## src/rtl/dl_pkg.sv

```systemverilog
// Shared digital-lock definitions: digit width, BCD limit, password-writer states and phases.
package dl_pkg;

    localparam int unsigned DL_DIGIT_W = 4;
    localparam logic [DL_DIGIT_W-1:0] BCD_MAX = 4'd9;

    typedef enum logic [2:0] {
        PW_IDLE   = 3'd0,
        PW_ENTER1 = 3'd1,
        PW_ENTER2 = 3'd2,
        PW_CHECK  = 3'd3,
        PW_RESULT = 3'd4
    } pw_state_t;

    localparam logic [1:0] PH_IDLE   = 2'd0;
    localparam logic [1:0] PH_ENTER1 = 2'd1;
    localparam logic [1:0] PH_ENTER2 = 2'd2;
    localparam logic [1:0] PH_RESULT = 2'd3;

    // CHECK lasts one cycle and is still reported as the second entry.
    function automatic logic [1:0] pw_phase(pw_state_t s);
        logic [1:0] ph;
        ph = PH_IDLE;
        case (s)
            PW_ENTER1: ph = PH_ENTER1;
            PW_ENTER2: ph = PH_ENTER2;
            PW_CHECK:  ph = PH_ENTER2;
            PW_RESULT: ph = PH_RESULT;
            default:   ph = PH_IDLE;
        endcase
        return ph;
    endfunction

endpackage

```

## src/rtl/dl_pass_writer_if.sv

```systemverilog
// Password interface between the enrollment writer (master) and the lock FSM (slave).
interface dl_pass_writer_if
    import dl_pkg::*;
#(
    parameter int unsigned DIGITS = 3
);
    logic [DL_DIGIT_W*DIGITS-1:0] o_password;
    logic                         o_busy;
    logic [1:0]                   o_digit_cnt;
    logic [1:0]                   o_phase;
    logic                         o_done;
    logic                         o_mismatch;

    modport master (
        output o_password, o_busy, o_digit_cnt, o_phase, o_done, o_mismatch
    );

    modport slave (
        input o_password, o_busy, o_digit_cnt, o_phase, o_done, o_mismatch
    );
endinterface

```

## src/rtl/dl_key_sync.sv

```systemverilog
// Two-flop synchronizer for an active-low key with a one-cycle press pulse on its falling edge.
module dl_key_sync (
    input  logic i_clk,
    input  logic i_reset,
    input  logic i_key_n,
    output logic o_press
);
    logic sync1_q, sync2_q, dly_q;

    always_ff @(posedge i_clk) begin
        if (!i_reset) begin
            sync1_q <= 1'b1;
            sync2_q <= 1'b1;
            dly_q   <= 1'b1;
        end else begin
            sync1_q <= i_key_n;
            sync2_q <= sync1_q;
            dly_q   <= sync2_q;
        end
    end

    assign o_press = dly_q & ~sync2_q;
endmodule

```

## src/rtl/dl_pass_writer.sv

```systemverilog
// Password enrollment: double entry of DIGITS BCD digits, committed only when both match.
// Optional inactivity timeout during entry is enabled by defining DL_PW_TIMEOUT_EN.
module dl_pass_writer
    import dl_pkg::*;
#(
    parameter int unsigned                  DIGITS         = 3,
    parameter logic [DL_DIGIT_W*DIGITS-1:0] DEFAULT_PASS   = 12'h123,
    parameter int unsigned                  TIMEOUT_CYCLES = 500_000_000
) (
    input  logic                  i_clk,
    input  logic                  i_reset,
    input  logic [DL_DIGIT_W-1:0] i_digit,
    input  logic                  i_confirm_n,
    input  logic                  i_prog,
    input  logic                  i_unlocked,
    dl_pass_writer_if.master      pw
);
    localparam int unsigned PW   = DL_DIGIT_W * DIGITS;
    localparam logic [1:0]  LAST = 2'(DIGITS - 1);

    pw_state_t   state_q, state_d;
    logic [PW-1:0] buf_a_q, buf_a_d, buf_b_q, buf_b_d, pass_q, pass_d;
    logic [1:0]  cnt_q, cnt_d, phase_q;
    logic        mism_q, mism_d, done_q, done_d, busy_q;
    logic        press, keep, valid_digit, timeout;

    dl_key_sync u_confirm_sync (
        .i_clk   (i_clk),
        .i_reset (i_reset),
        .i_key_n (i_confirm_n),
        .o_press (press)
    );

    assign keep        = i_prog & i_unlocked;
    assign valid_digit = press && (i_digit <= BCD_MAX);

`ifdef DL_PW_TIMEOUT_EN
    localparam int unsigned TW = $clog2(TIMEOUT_CYCLES + 1);
    logic [TW-1:0] tmr_q;
    logic          in_entry;

    assign in_entry = (state_q == PW_ENTER1) || (state_q == PW_ENTER2);
    assign timeout  = in_entry && (tmr_q == TW'(TIMEOUT_CYCLES));

    // Reloads on reset, outside entry, on any press and on every state change.
    always_ff @(posedge i_clk) begin
        if (!i_reset || !in_entry || press || (state_d != state_q)) begin
            tmr_q <= '0;
        end else if (!timeout) begin
            tmr_q <= tmr_q + 1'b1;
        end
    end
`else
    assign timeout = 1'b0;
`endif

    always_comb begin
        state_d = state_q;
        cnt_d   = cnt_q;
        buf_a_d = buf_a_q;
        buf_b_d = buf_b_q;
        pass_d  = pass_q;
        mism_d  = mism_q;
        done_d  = 1'b0;
        unique case (state_q)
            PW_IDLE: begin
                if (keep) begin
                    state_d = PW_ENTER1;
                    mism_d  = 1'b0;
                end
            end
            PW_ENTER1: begin
                if (!keep) begin
                    state_d = PW_IDLE;
                end else if (timeout) begin
                    state_d = PW_RESULT;
                    mism_d  = 1'b1;
                end else if (valid_digit) begin
                    buf_a_d[DL_DIGIT_W*cnt_q +: DL_DIGIT_W] = i_digit;
                    if (cnt_q == LAST) begin
                        state_d = PW_ENTER2;
                        cnt_d   = '0;
                    end else begin
                        cnt_d = cnt_q + 2'd1;
                    end
                end
            end
            PW_ENTER2: begin
                if (!keep) begin
                    state_d = PW_IDLE;
                end else if (timeout) begin
                    state_d = PW_RESULT;
                    mism_d  = 1'b1;
                end else if (valid_digit) begin
                    buf_b_d[DL_DIGIT_W*cnt_q +: DL_DIGIT_W] = i_digit;
                    cnt_d = cnt_q + 2'd1;
                    if (cnt_q == LAST) begin
                        state_d = PW_CHECK;
                    end
                end
            end
            PW_CHECK: begin
                if (!keep) begin
                    state_d = PW_IDLE;
                end else begin
                    state_d = PW_RESULT;
                    if (buf_a_q == buf_b_q) begin
                        pass_d = buf_a_q;
                        done_d = 1'b1;
                    end else begin
                        mism_d = 1'b1;
                    end
                end
            end
            PW_RESULT: begin
                if (!i_prog) begin
                    state_d = PW_IDLE;
                end
            end
            default: state_d = PW_IDLE;
        endcase
        if (state_d == PW_IDLE) begin
            cnt_d = '0;
        end
    end

    // Status outputs are registered from the next state so they track the state register.
    always_ff @(posedge i_clk) begin
        if (!i_reset) begin
            state_q <= PW_IDLE;
            cnt_q   <= '0;
            buf_a_q <= '0;
            buf_b_q <= '0;
            pass_q  <= DEFAULT_PASS;
            mism_q  <= 1'b0;
            done_q  <= 1'b0;
            busy_q  <= 1'b0;
            phase_q <= PH_IDLE;
        end else begin
            state_q <= state_d;
            cnt_q   <= cnt_d;
            buf_a_q <= buf_a_d;
            buf_b_q <= buf_b_d;
            pass_q  <= pass_d;
            mism_q  <= mism_d;
            done_q  <= done_d;
            busy_q  <= (state_d == PW_ENTER1) || (state_d == PW_ENTER2) ||
                       (state_d == PW_CHECK);
            phase_q <= pw_phase(state_d);
        end
    end

    assign pw.o_password  = pass_q;
    assign pw.o_busy      = busy_q;
    assign pw.o_digit_cnt = cnt_q;
    assign pw.o_phase     = phase_q;
    assign pw.o_done      = done_q;
    assign pw.o_mismatch  = mism_q;
endmodule
```

## src/flat_wrapper.sv

```systemverilog
// flat-port wrapper written by rule: the top's interface ports become plain ports
module dl_pass_writer_flat import dl_pkg::*;
#(
    parameter int unsigned                  DIGITS         = 3,
    parameter logic [DL_DIGIT_W*DIGITS-1:0] DEFAULT_PASS   = 12'h123,
    parameter int unsigned                  TIMEOUT_CYCLES = 500_000_000
)
  (i_clk, i_reset, i_digit, i_confirm_n, i_prog, i_unlocked, pw_o_password, pw_o_busy, pw_o_digit_cnt, pw_o_phase, pw_o_done, pw_o_mismatch);
  dl_pass_writer_if #(.DIGITS(DIGITS)) pw_i ();
  input  logic i_clk;
  input  logic i_reset;
  input  logic [DL_DIGIT_W-1:0] i_digit;
  input  logic i_confirm_n;
  input  logic i_prog;
  input  logic i_unlocked;
  output wire logic [$bits(pw_i.o_password)-1:0] pw_o_password;
  output wire logic [$bits(pw_i.o_busy)-1:0] pw_o_busy;
  output wire logic [$bits(pw_i.o_digit_cnt)-1:0] pw_o_digit_cnt;
  output wire logic [$bits(pw_i.o_phase)-1:0] pw_o_phase;
  output wire logic [$bits(pw_i.o_done)-1:0] pw_o_done;
  output wire logic [$bits(pw_i.o_mismatch)-1:0] pw_o_mismatch;
  assign pw_o_password = pw_i.o_password;
  assign pw_o_busy = pw_i.o_busy;
  assign pw_o_digit_cnt = pw_i.o_digit_cnt;
  assign pw_o_phase = pw_i.o_phase;
  assign pw_o_done = pw_i.o_done;
  assign pw_o_mismatch = pw_i.o_mismatch;
  dl_pass_writer #(.DIGITS(DIGITS), .DEFAULT_PASS(DEFAULT_PASS), .TIMEOUT_CYCLES(TIMEOUT_CYCLES)) u_core (.i_clk(i_clk), .i_reset(i_reset), .i_digit(i_digit), .i_confirm_n(i_confirm_n), .i_prog(i_prog), .i_unlocked(i_unlocked), .pw(pw_i));
endmodule
```

## config.mk

```make
export PLATFORM = asap7
export DESIGN_NAME = dl_pass_writer_flat
export DESIGN_NICKNAME = d
export VERILOG_FILES = /design/src/rtl/dl_pkg.sv /design/src/rtl/dl_pass_writer_if.sv /design/src/rtl/dl_key_sync.sv /design/src/rtl/dl_pass_writer.sv /design/src/flat_wrapper.sv
export SDC_FILE = /design/constraint.sdc
export NUM_CORES = 1
export LEC_CHECK = 0
export BUFFER_PORTS_ARGS = -buffer_cell BUFx2_ASAP7_75t_R
export CORE_MARGIN = 1
export CORE_UTILIZATION = 35
export CORNER = BC
export DETAILED_ROUTE_END_ITERATION = 7
export SLEW_MARGIN = 20
export SYNTH_ARGS = -nofsm -noshare
export SYNTH_HDL_FRONTEND = slang
export SYNTH_HIERARCHICAL = 1
export SYNTH_MINIMUM_KEEP_SIZE = 0
export SYNTH_SLANG_ARGS = --single-unit
```

## constraint.sdc

```tcl
# times in ps, capacitances in fF
create_clock -name i_clk -period 435 [get_ports i_clk]
set_input_delay 130.5 -clock i_clk [delete_from_list [all_inputs] [get_ports i_clk]]
set_output_delay 130.5 -clock i_clk [all_outputs]
set_load 10 [all_outputs]
```

==> results of run 1 <==
[layout by cell type, fill, tap and decap left out, types with 2 or more instances in the layout]
cell type,count
AND2x2,20
AND3x1,12
AND4x1,6
AND5x2,2
AO21x1,5
BUFx2,32
BUFx4f,2
DFFHQNx1,49
INVx1,27
NAND2x1,30
NAND3x1,2
NOR2x1,13
OA211x2,26
OA21x2,16
OAI21x1,6
OR3x1,2
OR4x1,2
XNOR2x1,3
XNOR2x2,10
[metal layers]
metal	vias to the layer above	share of wire [%]	GRT usage [%]
M3	87	47	9.35
M6	0	0	0
M2	1078	42	11.6
M5	0	3.9	1.90
M7	-	0	0
M1	857	-	-
M4	22	6.7	1.98
[registers in the layout, indices dropped and copies added (netlist names)]
register,cells
u_core/buf_a_q,12
u_core/pw.o_digit_cnt,2
u_core/pw.o_phase,2
u_core/pw.o_mismatch,1
u_core/state_q,3
u_core/u_confirm_sync/dly_q,1
u_core/pw.o_password,12
u_core/pw.o_busy,1
u_core/u_confirm_sync/sync2_q,1
u_core/u_confirm_sync/sync1_q,1
u_core/buf_b_q,12
u_core/pw.o_done,1
[cell families after synthesis]
group / count (synthesis) / synth area share [%]
buf+inv: 42 / 7.59
flops: 49 / 42.5
simple gates: 92 / 26.4
compound gates: 53 / 17.3
xor+xnor: 13 / 6.33
[worst paths after layout]
kind,from,end,slack (ps),depth (start not counted)
setup reg to reg,u_core/state_q[2],u_core/buf_b_q[0],207,5
setup / recovery,u_core/pw.o_digit_cnt[0],pw_o_digit_cnt[0],153,2
hold reg to reg,u_core/u_confirm_sync/sync1_q,u_core/u_confirm_sync/sync2_q,32,1
hold / removal,u_core/u_confirm_sync/sync1_q,u_core/u_confirm_sync/sync2_q,32,1
[power by group through the flow]
| stage | logic [mW] | registers [mW] | clock network, mW |
|---|---|---|---|
| after floorplan | 0.0105 | 0.176 | 0 |
| after global placement | 0.0126 | 0.177 | 0 |
| after detailed placement | 0.0126 | 0.177 | 0 |
| after CTS | 0.0127 | 0.170 | 0.0991 |
| after global routing | 0.0133 | 0.170 | 0.105 |
| final | 0.0125 | 0.170 | 0.0976 |
[layout make-up]
class	instances	share of cell area, %
Tap cell	72	5.65
Timing Repair Buffer	27	5.30
Clock buffer	8	2.24
Multi-Input combinational cell	158	45.2
Sequential cell	49	38.4
Inverter	27	3.18
[worst reg2reg max path: cells and delay by family, from the launching register on]
family / cells / stage delay (ps)
compound gates: 1 / 21
flops: 1 / 59
simple gates: 4 / 140
[per-stage QoR]
stage	utilization (%)	setup slack, ps	cell area (µm²)	total power, mW	hold slack (ps)
3_5_place_dp	38.2	126	36.3	0.190	30.9
6_report	39.1	153	37.2	0.280	31.8
2_1_floorplan	-	160	33.6	0.187	30.2
4_1_cts	39.1	153	37.2	0.282	32.1
3_3_place_gp	38.2	128	36.3	0.190	30.7
5_1_grt	39.1	147	37.2	0.288	32.9
==> key figures, run 1 <==
Status
  • Status: completed

Place
  • Dpl hpwl: 379 µm
  • Gpl congestion: 0.550
  • I/O Buffers: 27
  • Cell count after placement: 333

STA
  • Slew HR: 57.7%
  • RSZ-0062 raised after global routing: false
  • Final setup violation count: 0
  • Final min period: 282 ps
  • Final slew viol count: 0
  • Max Freq: 3.54 GHz
  • Worst slew pin tran: 135 ps
  • Skew final: 3.36 ps
  • Setup TNS: 0 ps
  • Crit share post-route: 64.9%
  • Final hold viol count: 0

Min path
  • Hold WC Path Type: reg -> reg

Global routing
  • Overflow after GRT: 0
  • First-pass GRT wire length: 897 µm
  • GRT Overall Usage: 5.04%
  • Pin count of the biggest net entering global routing: 49
  • Vias in the first global route: 1957

Worst setup path
  • CP Class: reg -> out
  • CP peak stage delay: 57 ps
  • Crit path max fanout: 7
  • Crit path cell chain: INVx1 > BUFx2
  • CP Launch Type: flip-flop
  • Largest delay share family, worst path: flip-flops
  • Worst path arrival time: 152 ps
  • Worst path bufs/invs: 2
  • Worst path slowest cell: DFFHQNx1
  • WP data required: 305 ps
  • CP Capture Type: primary output

Yosys
  • Mapped Avg Cell Area: 0.135 µm²
  • Synth Net Count: 258
  • Register bit count reported by yosys: 49
  • Cell with the most instances after synthesis: DFFHQNx1
  • Cell taking the most area after synthesis: DFFHQNx1
  • Area of the mapped netlist: 33.6 µm²
  • Netlist cell types: 23
  • Asr flop ratio synth: 0%
  • Largest cells by area after synthesis: DFFHQNx1, OA211x2, NAND2x1
  • Yosys warning count: 34
  • Synth Flop Type: DFFHQNx1
  • Sequential area share after synthesis: 42.5%
  • Synth top cells by count: DFFHQNx1, NAND2x1, INVx1
  • Top cell type's share of synthesized area: 42.5%
  • Syn Inst Count: 249

Detailed routing
  • Drt first pass iters: 3
  • M4 WL: 36 µm
  • Wire length per cell: 1.57 µm
  • Via density: 5.99
  • Remaining DRCs: 0
  • First DRT Iteration DRCs: 64
  • WL M3: 250 µm
  • Via count of the routed design: 2044
  • M2 WL: 228 µm
  • Drt total wl: 537 µm
  • Antenna Nets Post-Route: 0

Layout
  • Sequential cell area: 14.3 µm²
  • Ant diodes: 0
  • Share of layout cells above drive strength 1: 41.3%
  • Filler cells: 476
  • Final #Nets: 277
  • Final std cells w/o fill: 341
  • Area of the multi-input gates: 16.8 µm²
  • Area grow syn2layout: 10.5%

Clock tree
  • Clock buffer depth: 2
  • Root Driver: BUFx2
  • Post-CTS Hold Buffers: 0
  • Clk sink count: 49
  • H-tree depth: 2
  • # resized after CTS: 0
  • CTS tree: done
  • Clock slew seen by the registers of the worst setup and hold paths: 31 ps
  • Total CTS buffers: 5
  • Post-CTS Repair Setup Buffers: 0
  • Later-pin clock latency in the skew report: 41 ps

Die
  • Core area: 95.0 µm²
  • Initial Utilization: 35.4%
  • Die X: 11.8 µm
  • FP Rows: 36
  • Die ar.: 139 µm²
  • Num ports: 28
  • Die span in y: 11.8 µm

Power
  • P_int: 0.216 mW
  • Clock power frac: 34.8%
  • Seq pwr share: 60.7%
  • LEAKAGE: 24.3 nW
  • VDD IR max: 2.19 mV
  • Combinational power share: 4.5%
  • Pwr dens: 7540 nW/µm²
  • Sw Ratio: 23.0%
  • Psw: 0.0644 mW

Run
  • Max Cap Violations: 0
(Power assumes the default switching activity.)
==> run 2: changes to the inputs <==
==> constraint.sdc (replaced) <==
# times in ps, capacitances in fF
create_clock -name i_clk -period 250 [get_ports i_clk]
set_input_delay 75 -clock i_clk [delete_from_list [all_inputs] [get_ports i_clk]]
set_output_delay 75 -clock i_clk [all_outputs]
set_load 10 [all_outputs]
==> run 2 against run 1 <==
Compared with the run above:
- flip-flop and latch count did not move
- largest power group unchanged
- global-route usage barely moved
- worst hold slack improved by 0.55 ps
==> key figures, run 2 (synthesis results as in run 1) <==
Status
  • Status: completed

Clock tree
  • Post-CTS Repair Setup Buffers: 0 (unchanged)
  • # resized after CTS: 0 (unchanged)
  • Post-CTS Hold Buffers: 0 (unchanged)
  • H-tree depth: 2 (unchanged)
  • Total CTS buffers: 5 (unchanged)
  • Clk sink count: 49 (unchanged)
  • Clock slew seen by the registers of the worst setup and hold paths: 32 ps (about the same)
  • Later-pin clock latency in the skew report: 42 ps (about the same)
  • Clock buffer depth: 2 (unchanged)
  • Root Driver: BUFx2
  • CTS tree: done

Power
  • Psw: 0.112 mW (+73%)
  • Sw Ratio: 22.1% (-0.88 points)
  • Seq pwr share: 58.5% (-2.2 points)
  • P_int: 0.394 mW (+82%)
  • Combinational power share: 4.9% (+0.4 points)
  • Pwr dens: 13200 nW/µm² (+75%)
  • LEAKAGE: 25.8 nW (+6.0%)
  • Power Total: 0.506 mW (+80%)
  • VDD IR max: 3.12 mV (+42%)
  • Clock power frac: 36.7% (+1.9 points)

Place
  • Dpl hpwl: 398 µm (+5.1%)
  • DP Area: 37.4 µm² (+2.9%)
  • I/O Buffers: 27 (unchanged)
  • Gpl congestion: 0.552 (+0.36%)

STA
  • Final slew viol count: 0 (unchanged)
  • Final hold viol count: 0 (unchanged)
  • Slew HR: 81.2% (+23 points)
  • Final min period: 226 ps
  • Final hold slack: 32.4 ps (+0.554 ps)
  • Setup TNS: 0 ps (unchanged)
  • Max Freq: 4.42 GHz
  • Final setup violation count: 0 (unchanged)
  • Worst slew pin tran: 60.2 ps (-75.2 ps)
  • RSZ-0062 raised after global routing: false
  • Crit share post-route: 90.5%
  • Skew final: 4.58 ps (+1.23 ps)

Layout
  • Share of layout cells above drive strength 1: 43.2% (+1.9 points)
  • Core Util, Final: 40.3% (+1.2 points)
  • Final #Nets: 287 (+3.6%)
  • Most frequent cells in the layout: DFFHQNx1, BUFx2, NAND2x1
  • Filler cells: 481 (+1.1%)
  • Ant diodes: 0 (unchanged)
  • Area grow syn2layout: 13.9%
  • Fin area: 38.3 µm² (+3.1%)
  • Most common cell after layout, fill and taps aside: DFFHQNx1
  • Sequential cell area: 14.3 µm² (unchanged)
  • Area of the multi-input gates: 16.8 µm² (unchanged)

Worst setup path
  • Crit path max fanout: 7 (unchanged)
  • WP data required: 175 ps (-130 ps)
  • Setup crit end: pw_o_digit_cnt[0]
  • Reg2Reg Capture Point: u_core/pw.o_password[7]
  • CP Class: reg -> out
  • CP Launch Type: flip-flop
  • CP Capture Type: primary output
  • Reg2reg path depth: 6 (+1)
  • CP Launch Point: u_core/pw.o_digit_cnt[0]
  • Reg2Reg Launch Point: u_core/buf_a_q[8]
  • Worst R2R Setup Slack: 40 ps (-167 ps)
  • Worst path arrival time: 151 ps (about the same)

Detailed routing
  • Remaining DRCs: 0 (unchanged)
  • Via density: 6.13 (+2.2%)
  • Drt first pass iters: 4 (+1)
  • Wire length per cell: 1.55 µm (-1.8%)
  • Antenna Nets Post-Route: 0 (unchanged)
  • First DRT Iteration DRCs: 44 (-31%)
  • Drt total wl: 541 µm (+0.74%)
  • M2 WL: 239 µm (+4.8%)
  • Via count of the routed design: 2145 (+4.9%)
  • Max layer used: M5
  • M4 WL: 33 µm (-8.3%)
  • WL M3: 246 µm (-1.6%)

Die
  • Core area: 95.0 µm² (unchanged)
  • Initial Utilization: 35.4% (unchanged)
  • Die span in y: 11.8 µm (unchanged)
  • Die X: 11.8 µm (unchanged)
  • FP Rows: 36 (unchanged)
  • Num ports: 28 (unchanged)
  • Die ar.: 139 µm² (unchanged)

Global routing
  • Overflow after GRT: 0 (unchanged)
  • GRT Overall Usage: 5.05% (+0.0087 points)
  • Vias in the first global route: 2000 (+2.2%)
  • Pin count of the biggest net entering global routing: 37 (-24%)
  • First-pass GRT wire length: 908 µm (+1.2%)

Min path
  • Hold WC Path Type: reg -> reg

Run
  • Max Cap Violations: 0 (unchanged)
run 2: cell count changes in the layout (fill, tap and decap cells not counted), sizes merged:
cell,delta
BUF,+9
run 2: final cells by class:
cell class | instances | area share [%]
tap | 72 | 5.48
inverter | 27 | 3.08
clock buffer | 7 | 2.40
sequential | 49 | 37.3
multi-input combinational | 158 | 43.9
timing repair buffer | 37 | 7.88
run 2: worst min path at each step:
stage / startpoint / end / slack (ps) / depth (start not counted)
after floorplan: u_core/u_confirm_sync/sync1_q / u_core/u_confirm_sync/sync2_q / 30 / 1
after global placement: u_core/u_confirm_sync/sync1_q / u_core/u_confirm_sync/sync2_q / 31 / 1
after detailed placement: u_core/u_confirm_sync/sync1_q / u_core/u_confirm_sync/sync2_q / 31 / 1
after CTS: u_core/u_confirm_sync/sync1_q / u_core/u_confirm_sync/sync2_q / 33 / 1
after global routing: u_core/u_confirm_sync/sync1_q / u_core/u_confirm_sync/sync2_q / 34 / 1
final: u_core/u_confirm_sync/sync1_q / u_core/u_confirm_sync/sync2_q / 32 / 1
run 2: metal layers:
layer / global-route usage, % / vias to the layer above
M7: 0 / -
M6: 0 / 0
M5: 1.93 / 0
M4: 1.77 / 22
M3: 9.42 / 88
M2: 11.7 / 1160
M1: - / 875
run 2: per-stage QoR:
stage               cells  setup WS (ps)
detailed placement    343           15.5
finish                350           23.8
global placement      343           15.2
CTS                   350           22.4
global route          350           16.8
floorplan             249           30.1
run 2: power groups by stage:
| stage | Clock [mW] | Sequential (mW) | Combinational, mW |
|---|---|---|---|
| floorplan | 0 | 0.307 | 0.0182 |
| global placement | 0 | 0.307 | 0.0249 |
| detailed placement | 0 | 0.307 | 0.0248 |
| CTS | 0.190 | 0.296 | 0.0248 |
| global route | 0.196 | 0.296 | 0.0260 |
| finish | 0.185 | 0.296 | 0.0247 |
run 2: critical path, stage by stage, from the launching register on:
cell,delay [ps]
DFFHQNx1,57
INVx1,21
BUFx2,30
==> run 3: changes to the inputs <==
--- a/config.mk
+++ b/config.mk
@@ -7,9 +7,12 @@
 export LEC_CHECK = 0
 export BUFFER_PORTS_ARGS = -buffer_cell BUFx2_ASAP7_75t_R
 export CORE_MARGIN = 1
-export CORE_UTILIZATION = 35
+export CORE_UTILIZATION = 44
 export CORNER = BC
+export CTS_BUF_LIST = BUFx4_ASAP7_75t_R BUFx8_ASAP7_75t_R BUFx16f_ASAP7_75t_R
 export DETAILED_ROUTE_END_ITERATION = 7
+export PLACE_DENSITY = 0.67
+export RECOVER_POWER = 25
 export SLEW_MARGIN = 20
 export SYNTH_ARGS = -nofsm -noshare
 export SYNTH_HDL_FRONTEND = slang
==> run 3 against run 2 <==
Compared with the run above:
- critical path type unchanged
- first-iteration DRC count shrank 2.3%
- setup slack got worse by 0.98 ps
- worst hold slack got worse by 1.5 ps
- largest cell class unchanged
- largest power group unchanged
==> key figures, run 3 (synthesis results as in run 1) <==
Clock tree
  • Total CTS buffers: 5 (unchanged)
  • Post-CTS Repair Setup Buffers: 0 (unchanged)
  • H-tree depth: 2 (unchanged)
  • Clock buffer depth: 2 (unchanged)
  • # resized after CTS: 0 (unchanged)
  • Post-CTS Hold Buffers: 0 (unchanged)
  • CTS tree: done
  • Root Driver: BUFx4
  • Clock slew seen by the registers of the worst setup and hold paths: 21 ps (-11 ps)
  • Later-pin clock latency in the skew report: 44 ps (+2 ps)
  • Clk sink count: 49 (unchanged)

Power
  • VDD IR max: 2.98 mV (-4.5%)
  • Clock power frac: 35.4% (-1.3 points)
  • Combinational power share: 5.0% (about the same)
  • Sw Ratio: 23.0% (+0.96 points)
  • Pwr dens: 13000 nW/µm² (-1.2%)
  • P_int: 0.381 mW (-3.2%)
  • LEAKAGE: 25.6 nW (-0.88%)
  • Power Total: 0.495 mW (-2.0%)
  • Psw: 0.114 mW (+2.2%)
  • Seq pwr share: 59.6% (+1.1 points)

Layout
  • Sequential cell area: 14.3 µm² (unchanged)
  • Share of layout cells above drive strength 1: 43.6% (+0.41 points)
  • Most frequent cells in the layout: DFFHQNx1, BUFx2, NAND2x1
  • Most common cell after layout, fill and taps aside: DFFHQNx1
  • Ant diodes: 0 (unchanged)
  • Filler cells: 397 (-17%)
  • Final #Nets: 288 (+0.35%)
  • Area grow syn2layout: 12.9%
  • Area of the multi-input gates: 16.8 µm² (unchanged)

Min path
  • Hold WC Path Type: reg -> reg

Detailed routing
  • First DRT Iteration DRCs: 43 (-2.3%)
  • Wire length per cell: 1.60 µm (+3.4%)
  • Drt first pass iters: 2 (-2)
  • Drt total wl: 550 µm (+1.7%)
  • Via count of the routed design: 2127 (-0.84%)
  • Via density: 6.18 (+0.89%)
  • Antenna Nets Post-Route: 0 (unchanged)
  • Remaining DRCs: 0 (unchanged)

Die
  • Num ports: 28 (unchanged)
  • Initial Utilization: 44.8% (+9.4 points)
  • FP Rows: 32 (-11%)
  • Die X: 10.7 µm (-9.0%)
  • Core area: 75.1 µm² (-21%)
  • Die ar.: 115 µm² (-17%)
  • Die span in y: 10.7 µm (-9.0%)

Worst setup path
  • Crit path max fanout: 7 (unchanged)
  • Worst path slowest cell: DFFHQNx1
  • Worst path bufs/invs: 2 (unchanged)
  • Crit path cell chain: INVx1 > BUFx2
  • WP data required: 175 ps (about the same)
  • CP Launch Type: flip-flop
  • Worst path arrival time: 152 ps (about the same)
  • CP Capture Type: primary output
  • CP Class: reg -> out
  • CP peak stage delay: 55 ps (-2 ps)
  • Largest delay share family, worst path: flip-flops

STA
  • Setup TNS: 0 ps (unchanged)
  • Max Freq: 4.40 GHz (-0.43%)
  • Worst slew pin tran: 59.0 ps (-1.25 ps)
  • Slew HR: 81.6% (+0.39 points)
  • Final setup violation count: 0 (unchanged)
  • Final min period: 227 ps (+0.985 ps)
  • Skew final: 3.30 ps (-1.28 ps)
  • Crit share post-route: 90.9% (+0.39 points)
  • RSZ-0062 raised after global routing: false
  • Final hold viol count: 0 (unchanged)
  • Final slew viol count: 0 (unchanged)

Place
  • I/O Buffers: 27 (unchanged)
  • Dpl hpwl: 396 µm (-0.70%)
  • Gpl congestion: 0.533 (-3.5%)

Global routing
  • GRT Overall Usage: 6.18% (+1.1 points)
  • Vias in the first global route: 2033 (+1.7%)
  • First-pass GRT wire length: 908 µm (unchanged)
  • Overflow after GRT: 0 (unchanged)
  • Pin count of the biggest net entering global routing: 34 (-8.1%)

Status
  • Status: completed

Run
  • Max Cap Violations: 0 (unchanged)
run 3: layout make-up:
| type | count | share of cell area, % |
|---|---|---|
| clock inverters | 1 | 0.192 |
| well taps | 64 | 4.91 |
| flip-flops and latches | 49 | 37.6 |
| inverters | 27 | 3.11 |
| multi-input cells | 158 | 44.2 |
| repair buffers | 38 | 7.87 |
| clock buffers | 7 | 2.07 |
run 3: path summary, 6_finish.rpt:
check	startpoint	end	slack [ps]	cells after the start
max	u_core/pw.o_digit_cnt[0]	pw_o_digit_cnt[0]	23	2
min	u_core/u_confirm_sync/sync1_q	u_core/u_confirm_sync/sync2_q	31	1
max reg2reg	u_core/state_q[0]	u_core/buf_b_q[6]	54	6
min reg2reg	u_core/u_confirm_sync/sync1_q	u_core/u_confirm_sync/sync2_q	31	1
run 3: stage by stage:
stage / worst slack (ps) / hold slack, ps / util (%) / std cells / area (µm²)
floorplan: 30.1 / 30.2 / - / 249 / 33.6
global placement: 22.7 / 30.7 / 49.5 / 336 / 37.2
detailed placement: 20.4 / 30.9 / 49.5 / 336 / 37.2
CTS: 23.2 / 31.1 / 50.6 / 344 / 38.0
global route: 18.8 / 31.9 / 50.6 / 344 / 38.0
finish: 22.8 / 30.9 / 50.6 / 344 / 38.0
run 3: power by group through the flow:
stage / clock [mW] / sequential, mW / combinational (mW)
after floorplan: 0 / 0.307 / 0.0182
after global placement: 0 / 0.307 / 0.0254
after detailed placement: 0 / 0.307 / 0.0253
after CTS: 0.177 / 0.295 / 0.0254
after global routing: 0.184 / 0.295 / 0.0261
final: 0.175 / 0.295 / 0.0250
run 3: worst reg2reg max path, stage by stage (launching register included):
cell and delay, ps:
DFFHQNx1 47, BUFx2 26, INVx1 18, OR3x1 25, OR3x1 39, NAND2x1 14, OA211x2 21
run 3: per-layer routing:
metal | up-vias | GRT usage (%) | routed length [µm]
M4 | 24 | 1.97 | 27
M1 | 879 | - | -
M6 | 0 | 0 | 0
M3 | 79 | 12.2 | 266
M5 | 0 | 2.24 | 22
M2 | 1145 | 13.8 | 233
M7 | - | 0 | 0
